==> config.mk <==
export PLATFORM = ihp-sg13g2
export DESIGN_NAME = rx_frame_sync_flat
export DESIGN_NICKNAME = d
export VERILOG_FILES = /design/src/rtl/rx_frame_sync_if.sv /design/src/rtl/rx_frame_sync.sv /design/src/flat_wrapper.sv
export SDC_FILE = /design/constraint.sdc
export NUM_CORES = 1
export LEC_CHECK = 0
export BUFFER_PORTS_ARGS = -buffer_cell sg13g2_buf_2
export CAP_MARGIN = 25
export CORE_ASPECT_RATIO = 2
export CORE_MARGIN = 22
export CORE_UTILIZATION = 40
export DETAILED_ROUTE_END_ITERATION = 6
export REMOVE_ABC_BUFFERS = 1
export SYNTH_ARGS = -nofsm -noshare
export SYNTH_HDL_FRONTEND = slang
export SYNTH_SLANG_ARGS = --single-unit
==> constraint.sdc <==
create_clock -name CLOCK_50 -period 2.3 [get_ports CLOCK_50]
set_input_delay 0.575 -clock CLOCK_50 [delete_from_list [all_inputs] [get_ports CLOCK_50]]
set_output_delay 0.575 -clock CLOCK_50 [all_outputs]
set_load 0.05 [all_outputs]
==> src/rtl/rx_frame_sync_if.sv <==
// Receive-side bundle for rx_frame_sync: raw line input plus captured-frame outputs.
// Latency: none (signal grouping only).
// Backpressure: none; the decoder samples sample on the rising edge of sample_flag.
//
// Signals:
//   rx_in       raw asynchronous receiver bit
//   sample      last captured frame, first payload bit in the MSB
//   sample_flag frame-ready strobe, high for one tick period
//   busy        receiver is capturing or holding a frame
//   frame_count completed-frame counter, wraps at 255
interface rx_frame_sync_if #(
    parameter int FRAME_LEN = 80
);
    logic                 rx_in;
    logic [FRAME_LEN-1:0] sample;
    logic                 sample_flag;
    logic                 busy;
    logic [7:0]           frame_count;

    // Line driver / frame consumer side.
    modport master (
        output rx_in,
        input  sample,
        input  sample_flag,
        input  busy,
        input  frame_count
    );

    // Receiver side.
    modport slave (
        input  rx_in,
        output sample,
        output sample_flag,
        output busy,
        output frame_count
    );
endinterface

==> src/rtl/rx_frame_sync.sv <==
// Receiver front end: bit-clock recovery, preamble hunt and FRAME_LEN-bit frame capture.
// Latency: 3 clocks rx_in-to-edge detect; frame output on the tick of its last payload bit.
// Backpressure: none; a preamble arriving while busy is lost, sample holds until the next frame.
//
// Ports:
//   CLOCK_50  system clock
//   reset     synchronous, active-high
//   rx        rx_frame_sync_if slave: rx_in in; sample, sample_flag, busy, frame_count out
//
// Optional build macro RX_EDGE_RESYNC_EN: when defined, line edges re-align the bit
// divider in every state (tracks transmitter drift over long frames); otherwise only
// while hunting, and the divider free-runs through CAPTURE and HOLD.
module rx_frame_sync #(
    parameter int         CLK_DIV   = 1250,
    parameter int         FRAME_LEN = 80,
    parameter logic [7:0] PREAMBLE  = 8'hA5
) (
    input  logic            CLOCK_50,
    input  logic            reset,
    rx_frame_sync_if.slave  rx
);
    localparam int CNT_W  = $clog2(CLK_DIV);
    localparam int BCNT_W = $clog2(FRAME_LEN);

    localparam logic [CNT_W-1:0]  CNT_MAX  = CNT_W'(CLK_DIV - 1);
    // Loaded on an edge so the next tick lands CLK_DIV/2 clocks later (mid-bit).
    localparam logic [CNT_W-1:0]  CNT_LOAD = CNT_W'(CLK_DIV - CLK_DIV / 2);
    localparam logic [BCNT_W-1:0] BIT_LAST = BCNT_W'(FRAME_LEN - 1);

    typedef enum logic [1:0] {
        HUNT,
        CAPTURE,
        HOLD
    } state_t;

    state_t               state_q, state_d;
    logic [CNT_W-1:0]     cnt_q, cnt_d;
    logic                 sync1_q, sync2_q, hist_q;
    logic [7:0]           win_q, win_d;
    logic [BCNT_W-1:0]    bcnt_q, bcnt_d;
    logic [FRAME_LEN-1:0] shadow_q, shadow_d;
    logic [FRAME_LEN-1:0] sample_q, sample_d;
    logic                 flag_q, flag_d;
    logic [7:0]           fcnt_q, fcnt_d;

    logic                 edge_det;
    logic                 resync_en;
    logic                 resync;
    logic                 tick;
    logic [7:0]           win_shift;
    logic [FRAME_LEN-1:0] shadow_shift;

    always_comb begin
        state_d      = state_q;
        cnt_d        = cnt_q;
        win_d        = win_q;
        bcnt_d       = bcnt_q;
        shadow_d     = shadow_q;
        sample_d     = sample_q;
        flag_d       = flag_q;
        fcnt_d       = fcnt_q;

        edge_det     = sync2_q ^ hist_q;
`ifdef RX_EDGE_RESYNC_EN
        resync_en    = 1'b1;
`else
        resync_en    = (state_q == HUNT);
`endif
        resync       = resync_en & edge_det;
        // A resyncing edge overrides a coincident tick.
        tick         = (cnt_q == CNT_MAX) && !resync;
        win_shift    = {win_q[6:0], sync2_q};
        shadow_shift = {shadow_q[FRAME_LEN-2:0], sync2_q};

        if (resync) begin
            cnt_d = CNT_LOAD;
        end else if (cnt_q == CNT_MAX) begin
            cnt_d = '0;
        end else begin
            cnt_d = cnt_q + CNT_W'(1);
        end

        if (tick) begin
            unique case (state_q)
                HUNT: begin
                    win_d = win_shift;
                    if (win_shift == PREAMBLE) begin
                        state_d = CAPTURE;
                        bcnt_d  = '0;
                    end
                end
                CAPTURE: begin
                    shadow_d = shadow_shift;
                    bcnt_d   = bcnt_q + BCNT_W'(1);
                    if (bcnt_q == BIT_LAST) begin
                        sample_d = shadow_shift;
                        flag_d   = 1'b1;
                        fcnt_d   = fcnt_q + 8'd1;
                        state_d  = HOLD;
                    end
                end
                HOLD: begin
                    // The bit on this tick is dropped; hunting restarts from an empty window.
                    flag_d  = 1'b0;
                    win_d   = '0;
                    state_d = HUNT;
                end
                default: state_d = HUNT;
            endcase
        end
    end

    always_ff @(posedge CLOCK_50) begin
        if (reset) begin
            state_q  <= HUNT;
            cnt_q    <= '0;
            sync1_q  <= 1'b0;
            sync2_q  <= 1'b0;
            hist_q   <= 1'b0;
            win_q    <= '0;
            bcnt_q   <= '0;
            shadow_q <= '0;
            sample_q <= '0;
            flag_q   <= 1'b0;
            fcnt_q   <= '0;
        end else begin
            state_q  <= state_d;
            cnt_q    <= cnt_d;
            sync1_q  <= rx.rx_in;
            sync2_q  <= sync1_q;
            hist_q   <= sync2_q;
            win_q    <= win_d;
            bcnt_q   <= bcnt_d;
            shadow_q <= shadow_d;
            sample_q <= sample_d;
            flag_q   <= flag_d;
            fcnt_q   <= fcnt_d;
        end
    end

    assign rx.sample      = sample_q;
    assign rx.sample_flag = flag_q;
    assign rx.busy        = (state_q != HUNT);
    assign rx.frame_count = fcnt_q;
endmodule

==> src/flat_wrapper.sv <==
// flat-port wrapper written by rule: the top's interface ports become plain ports
module rx_frame_sync_flat 
#(
    parameter int         CLK_DIV   = 1250,
    parameter int         FRAME_LEN = 80,
    parameter logic [7:0] PREAMBLE  = 8'hA5
)
  (CLOCK_50, reset, rx_rx_in, rx_sample, rx_sample_flag, rx_busy, rx_frame_count);
  rx_frame_sync_if #(.FRAME_LEN(FRAME_LEN)) rx_i ();
  input  logic CLOCK_50;
  input  logic reset;
  input wire logic [$bits(rx_i.rx_in)-1:0] rx_rx_in;
  output wire logic [$bits(rx_i.sample)-1:0] rx_sample;
  output wire logic [$bits(rx_i.sample_flag)-1:0] rx_sample_flag;
  output wire logic [$bits(rx_i.busy)-1:0] rx_busy;
  output wire logic [$bits(rx_i.frame_count)-1:0] rx_frame_count;
  assign rx_i.rx_in = rx_rx_in;
  assign rx_sample = rx_i.sample;
  assign rx_sample_flag = rx_i.sample_flag;
  assign rx_busy = rx_i.busy;
  assign rx_frame_count = rx_i.frame_count;
  rx_frame_sync #(.CLK_DIV(CLK_DIV), .FRAME_LEN(FRAME_LEN), .PREAMBLE(PREAMBLE)) u_core (.CLOCK_50(CLOCK_50), .reset(reset), .rx(rx_i));
endmodule
**Word-level counts from Yosys, hierarchy flattened**

Index checks and enable logic that the tools add are counted.
Widths: inputs -> output; s select.

- Bits in latches: 0
- Output and inout port bits: 90
- Memory bits (read-only): 0
- Memories kept: 0
- Logic and storage cells: 48
- Flip-flop bits (word level): 198
- Bits in writable memories: 0

- $mul: 0
- Div/mod/pow operators: 0
- $add $sub $neg: 3
- Shifts and indexed selects: 0
- Mux-type cells: 10
- Reduce and logical (&&, ||, !) cells: 14
- Magnitude comparators: 0
- Bitwise operators: 2
- Equality and inequality tests: 7

Operators by type and width:

| operator | number |
|---|---|
| $pmux 7 s2 | 2 |
| $mux 10 | 2 |
| $reduce_and 3->1 | 4 |
| $add 11x1->11 const B | 1 |
| $eq 11x11->1 const B | 1 |
| $add 8x1->8 const B | 1 |
| $eq 8x8->1 const B | 1 |
| $reduce_bool 2->1 | 4 |
| $add 7x1->7 const B | 1 |
| $eq 7x7->1 const B | 1 |
| $mux 7 | 1 |
| $mux 2 | 2 |
| $pmux 2 s2 | 1 |
| $reduce_and 2->1 | 2 |
| $reduce_or 3->1 | 1 |
| $eq 2x1->1 const B | 1 |
| $eq 2x2->1 const B | 1 |
| $logic_not 2->1 | 1 |
| $ne 2x1->1 const B | 1 |
| $ne 2x2->1 const B | 1 |
| $pmux 1 s2 | 1 |
| $and 1x1->1 | 1 |
| $logic_and 1x1->1 | 1 |
| $logic_not 1->1 | 1 |
| 2 further kinds | 2 |

**Logic depth before layout (Yosys ltp)**

- Word-level depth: 5
- Mapped depth: 10
- Depth with buffers taken out: 6

**Worst setup path after synthesis**

No wires, ideal clock.

- Path kind: reg-to-reg
- Start point: register u_core.bcnt_q[2]
- End point: register u_core.flag_q, in the netlist u_core.rx.sample_flag
- Stages on the path, launching flop included: 9
- Library setup time: 0.138 ns
- Clock period less this slack: 1.286 ns
- Required time: 2.162 ns
- Buffers on the path: 4
- Slack: 1.014 ns
- Arrival: 1.148 ns
- Cell sequence: dfrbpq_1 -> and4_1 -> buf_2 -> nand4_1 -> buf_2 -> or4_1 -> buf_4 -> buf_4 -> a221oi_1

- Cells in the longest elaborated chain, start to end: 3

RTL lines:

| item | line | source |
|---|---|---|
| start, declared | rx_frame_sync.sv:40 | `logic [BCNT_W-1:0] bcnt_q, bcnt_d;` |
| start signal, assigned | rx_frame_sync.sv:133 | `bcnt_q <= bcnt_d;` |
| $eq 7x7->1 | rx_frame_sync.sv:95 | `if (bcnt_q == BIT_LAST) begin` |
| $ne 2x1->1 (no line) | -- |  |
| $reduce_and 3->1 (no line) | -- |  |
| end signal, assigned | rx_frame_sync.sv:136 | `flag_q <= flag_d;` |
| end, declared | rx_frame_sync.sv:43 | `logic flag_q, flag_d;` |

Every way passes these cells.
A chain may end at the register's enable or synchronous reset.

**Worst setup path after layout**

- Start point: register u_core.bcnt_q[2]
- End point: register u_core.sample_q[58], in the netlist u_core.rx.sample[58]

- Cells in the longest elaborated chain, start to end: 2

RTL lines:

| item | line | source |
|---|---|---|
| $eq 7x7->1 | rx_frame_sync.sv:95 |  |
| $reduce_and 3->1 (no line) | -- |  |
| end signal, assigned | rx_frame_sync.sv:135 | `sample_q <= sample_d;` |
| end, declared | rx_frame_sync.sv:42 | `logic [FRAME_LEN-1:0] sample_q, sample_d;` |

Every way passes these cells.

==> impl_metrics.json <==
{
  "yosysUniqueCellTypes": 30,
  "yosysTopAreaCellShare_pct": 60.1,
  "timing.fmax_mhz": 523,
  "hold_path_class": "flip-flop to flip-flop",
  "grt_usage_pct": 6.63,
  "syn-cell-area_mm2": 0.0161,
  "nNetsFinal": 1299,
  "dpl_cell_area_mm2": 0.0183,
  "die-width_um": 186,
  "grt_max_degree": 17,
  "cp-start-kind": "flip-flop",
  "yosysSeqAreaShare_pct": 60.1,
  "path_clk_slew_ns": 0.02,
  "yosys.cell_count.top_type": "nand2_1",
  "cts_buffers": 49,
  "antenna_found_initial": 0,
  "overflow": 0,
  "cts_max_level": 5,
  "grt_pass1_wl_um": 46300,
  "core_area_mm2": 0.0396,
  "synth.largest_area_cell": "dfrbpq_1",
  "dp_hpwl_um": 22500,
  "worstMarginPinSlew_ns": 0.388,
  "root_buffer": "buf_16",
  "instances_no_fill": 1300,
  "layout_min_cycle_time_ns": 1.91,
  "p_clk_share_pct": 47.3,
  "rsz0062_at_grt": "false",
  "metal3_usage_pct": 9.27,
  "final_area_mm2": 0.0206,
  "drive_gt1_share_pct": 11.9,
  "clock_sinks": 198,
  "violations": "max-fanout violations",
  "multi_input_area_mm2": 0.00558,
  "comb_power_share_pct": 1.2,
  "pwr-share-seq_pct": 51.5,
  "required_ns": 2.46,
  "synth.avg_cell_area_um2": 17.3,
  "drt_iter0_drc": 361,
  "gr-usage-metal2_pct": 18.1,
  "grt_pass1_vias": 7076,
  "clock_latency_ns": 0.29,
  "n_tap_cell": 0,
  "die_area_mm2": 0.0610,
  "io_buffers": 92,
  "synth_top_flop_cell": "dfrbpq_1",
  "initial_core_util_pct": 40.7,
  "ctsHoldBuffers": 0,
  "syn_inst": 934,
  "drv_fanout": 1,
  "setup_viol": 0,
  "max_slew_margin_pct": 84.5,
  "p_int_w": 0.00780,
  "hold_slack_ns": 0.255,
  "routedWlPerCell_um": 22.4,
  "power.switching_w": 0.00131,
  "status": "finished with violations",
  "seqCellArea_mm2": 0.00970,
  "dp.cells": 1245,
  "worst-setup-path-type": "flip-flop to flip-flop",
  "num_io_pins": 93,
  "period_share_pct": 83.2,
  "dp_worst_setup_slack_ns": 0.356,
  "fill_cells": 2243,
  "vdd_drop_max_uv": 24800,
  "layout_setup_ws_ns": 0.386,
  "postCtsSetupRepairBufs": 0,
  "maxCapViolations": 0,
  "first_pass_iters": 4,
  "p_per_area_mw_per_mm2": 443,
  "ant_nets": 0,
  "cellLeakagePower_nw": 1300,
  "area_growth_pct": 27.4,
  "die_h_um": 328,
  "clock_skew_ns": 0.00957,
  "slew_viol_final": 0,
  "crit_fanout": 8,
  "synth.ff_latch_count": 198,
  "metal4_usage_pct": 0.0439,
  "cp-end-kind": "flip-flop",
  "vias": 6885,
  "routed_wirelength_um": 29100,
  "arrival_ns": 2.07,
  "num_rows": 74,
  "hold_viol_final": 0,
  "cts_tree": "done",
  "busiest_layer": "Metal2",
  "clockBufferDepth": 3,
  "drc": 0,
  "cts_resized": 0,
  "switching_share_pct": 14.3,
  "num_antenna_cells": 0,
  "drt-vias-per-instance": 5.30,
  "ys_top_cells_by_area": "dfrbpq_1 60%, nand2_1 15%, a21oi_1 9.7%",
  "gp_congestion": 0.485,
  "synth_warnings": 1,
  "synth_common_cells": "329 x nand2_1, 198 x dfrbpq_1, 173 x a21oi_1, 29 x buf_1, 29 x nor2_1"
}
-- cells in the final DEF (no fill, tap or decap), drive strengths merged --
cell type,instances
and4,4
buf,237
and2,1
nand2,330
nand3,15
or2,1
and3,1
o21ai,4
or4,5
a21oi,173
nor3,1
nand2b,24
nor2,29
dfrbpq,198
a221oi,7
nand4,12
inv,14
mux2,4
xor2,3
nor4,10
nor2b,15
tiehi,198
nand3b,3
xnor2,11
-- logic make-up (layout without fill, tap and decap cells) --
| family | count (synthesis) | count (layout) | share of synthesized area [%] |
|---|---|---|---|
| AND/OR/NAND/NOR | 451 | 451 | 22.3 |
| flip-flops | 198 | 198 | 60.1 |
| AO/OA/AOI/OAI | 184 | 184 | 10.6 |
| buffers and inverters | 82 | 251 | 5.30 |
| XOR/XNOR | 14 | 14 | 1.26 |
| multiplexers | 4 | 4 | 0.450 |
| other | 1 | 198 | 0.0450 |
-- worst paths after layout --
| check | startpoint | to | slack (ns) | cells after the start |
|---|---|---|---|---|
| setup / recovery | u_core.bcnt_q[2]$_SDFFE_PP0P_ | u_core.rx.sample[58]$_SDFFE_PP0P_ | 0.39 | 7 |
| setup reg to reg | u_core.bcnt_q[2]$_SDFFE_PP0P_ | u_core.rx.sample[58]$_SDFFE_PP0P_ | 0.39 | 7 |
| hold reg to reg | u_core.sync1_q$_SDFF_PP0_ | u_core.sync2_q$_SDFF_PP0_ | 0.26 | 1 |
| hold / removal | u_core.sync1_q$_SDFF_PP0_ | u_core.sync2_q$_SDFF_PP0_ | 0.26 | 1 |
-- cell type report --
| class | instances | share of cell area [%] |
|---|---|---|
| flip-flops and latches | 198 | 47.2 |
| clock buffers | 49 | 10.8 |
| clock inverters | 6 | 0.159 |
| repair buffers | 188 | 7.54 |
| multi-input cells | 653 | 27.1 |
| tie cells | 198 | 6.99 |
| inverters | 8 | 0.212 |
-- stage by stage --
step | setup TNS, ns | total power (W) | util [%]
after floorplan | -72.16 | 0.00478 | -
after global placement | 0 | 0.00483 | 46.2
after detailed placement | 0 | 0.00483 | 46.2
after CTS | 0 | 0.00916 | 51.9
after global routing | 0 | 0.00933 | 51.9
final | 0 | 0.00911 | 51.9
-- metal layers --
| metal | wire length, um | vias up |
|---|---|---|
| Metal4 | 728 | 0 |
| Metal1 | - | 3767 |
| Metal5 | 0 | - |
| Metal3 | 11500 | 102 |
| Metal2 | 16900 | 3016 |
-- flip-flops by register name, indices dropped and copies added (netlist names) --
| signal | flops |
|---|---|
| u_core.hist_q | 1 |
| u_core.cnt_q | 11 |
| u_core.bcnt_q | 7 |
| u_core.shadow_q | 79 |
| u_core.state_q | 2 |
| u_core.win_q | 7 |
| u_core.rx.sample_flag | 1 |
| u_core.sync1_q | 1 |
| u_core.rx.frame_count | 8 |
| u_core.sync2_q | 1 |
| u_core.rx.sample | 80 |
-- power by group through the flow --
stage	Clock [W]	Combinational, W	Sequential (W)
after detailed placement	0	0.000106	0.00473
after CTS	0.00436	0.000106	0.00469
after floorplan	0	0.0000563	0.00472
after global placement	0	0.000106	0.00473
after global routing	0.00451	0.000127	0.00469
final	0.00430	0.000111	0.00469
-- critical path, stage by stage (launching register included) --
cell      delay (ns)
dfrbpq_1        0.21
and4_1          0.25
nand4_1         0.34
nor4_2          0.38
buf_2           0.23
buf_1           0.17
nand2_1         0.11
a21oi_1         0.10
(Power assumes the default switching activity.)
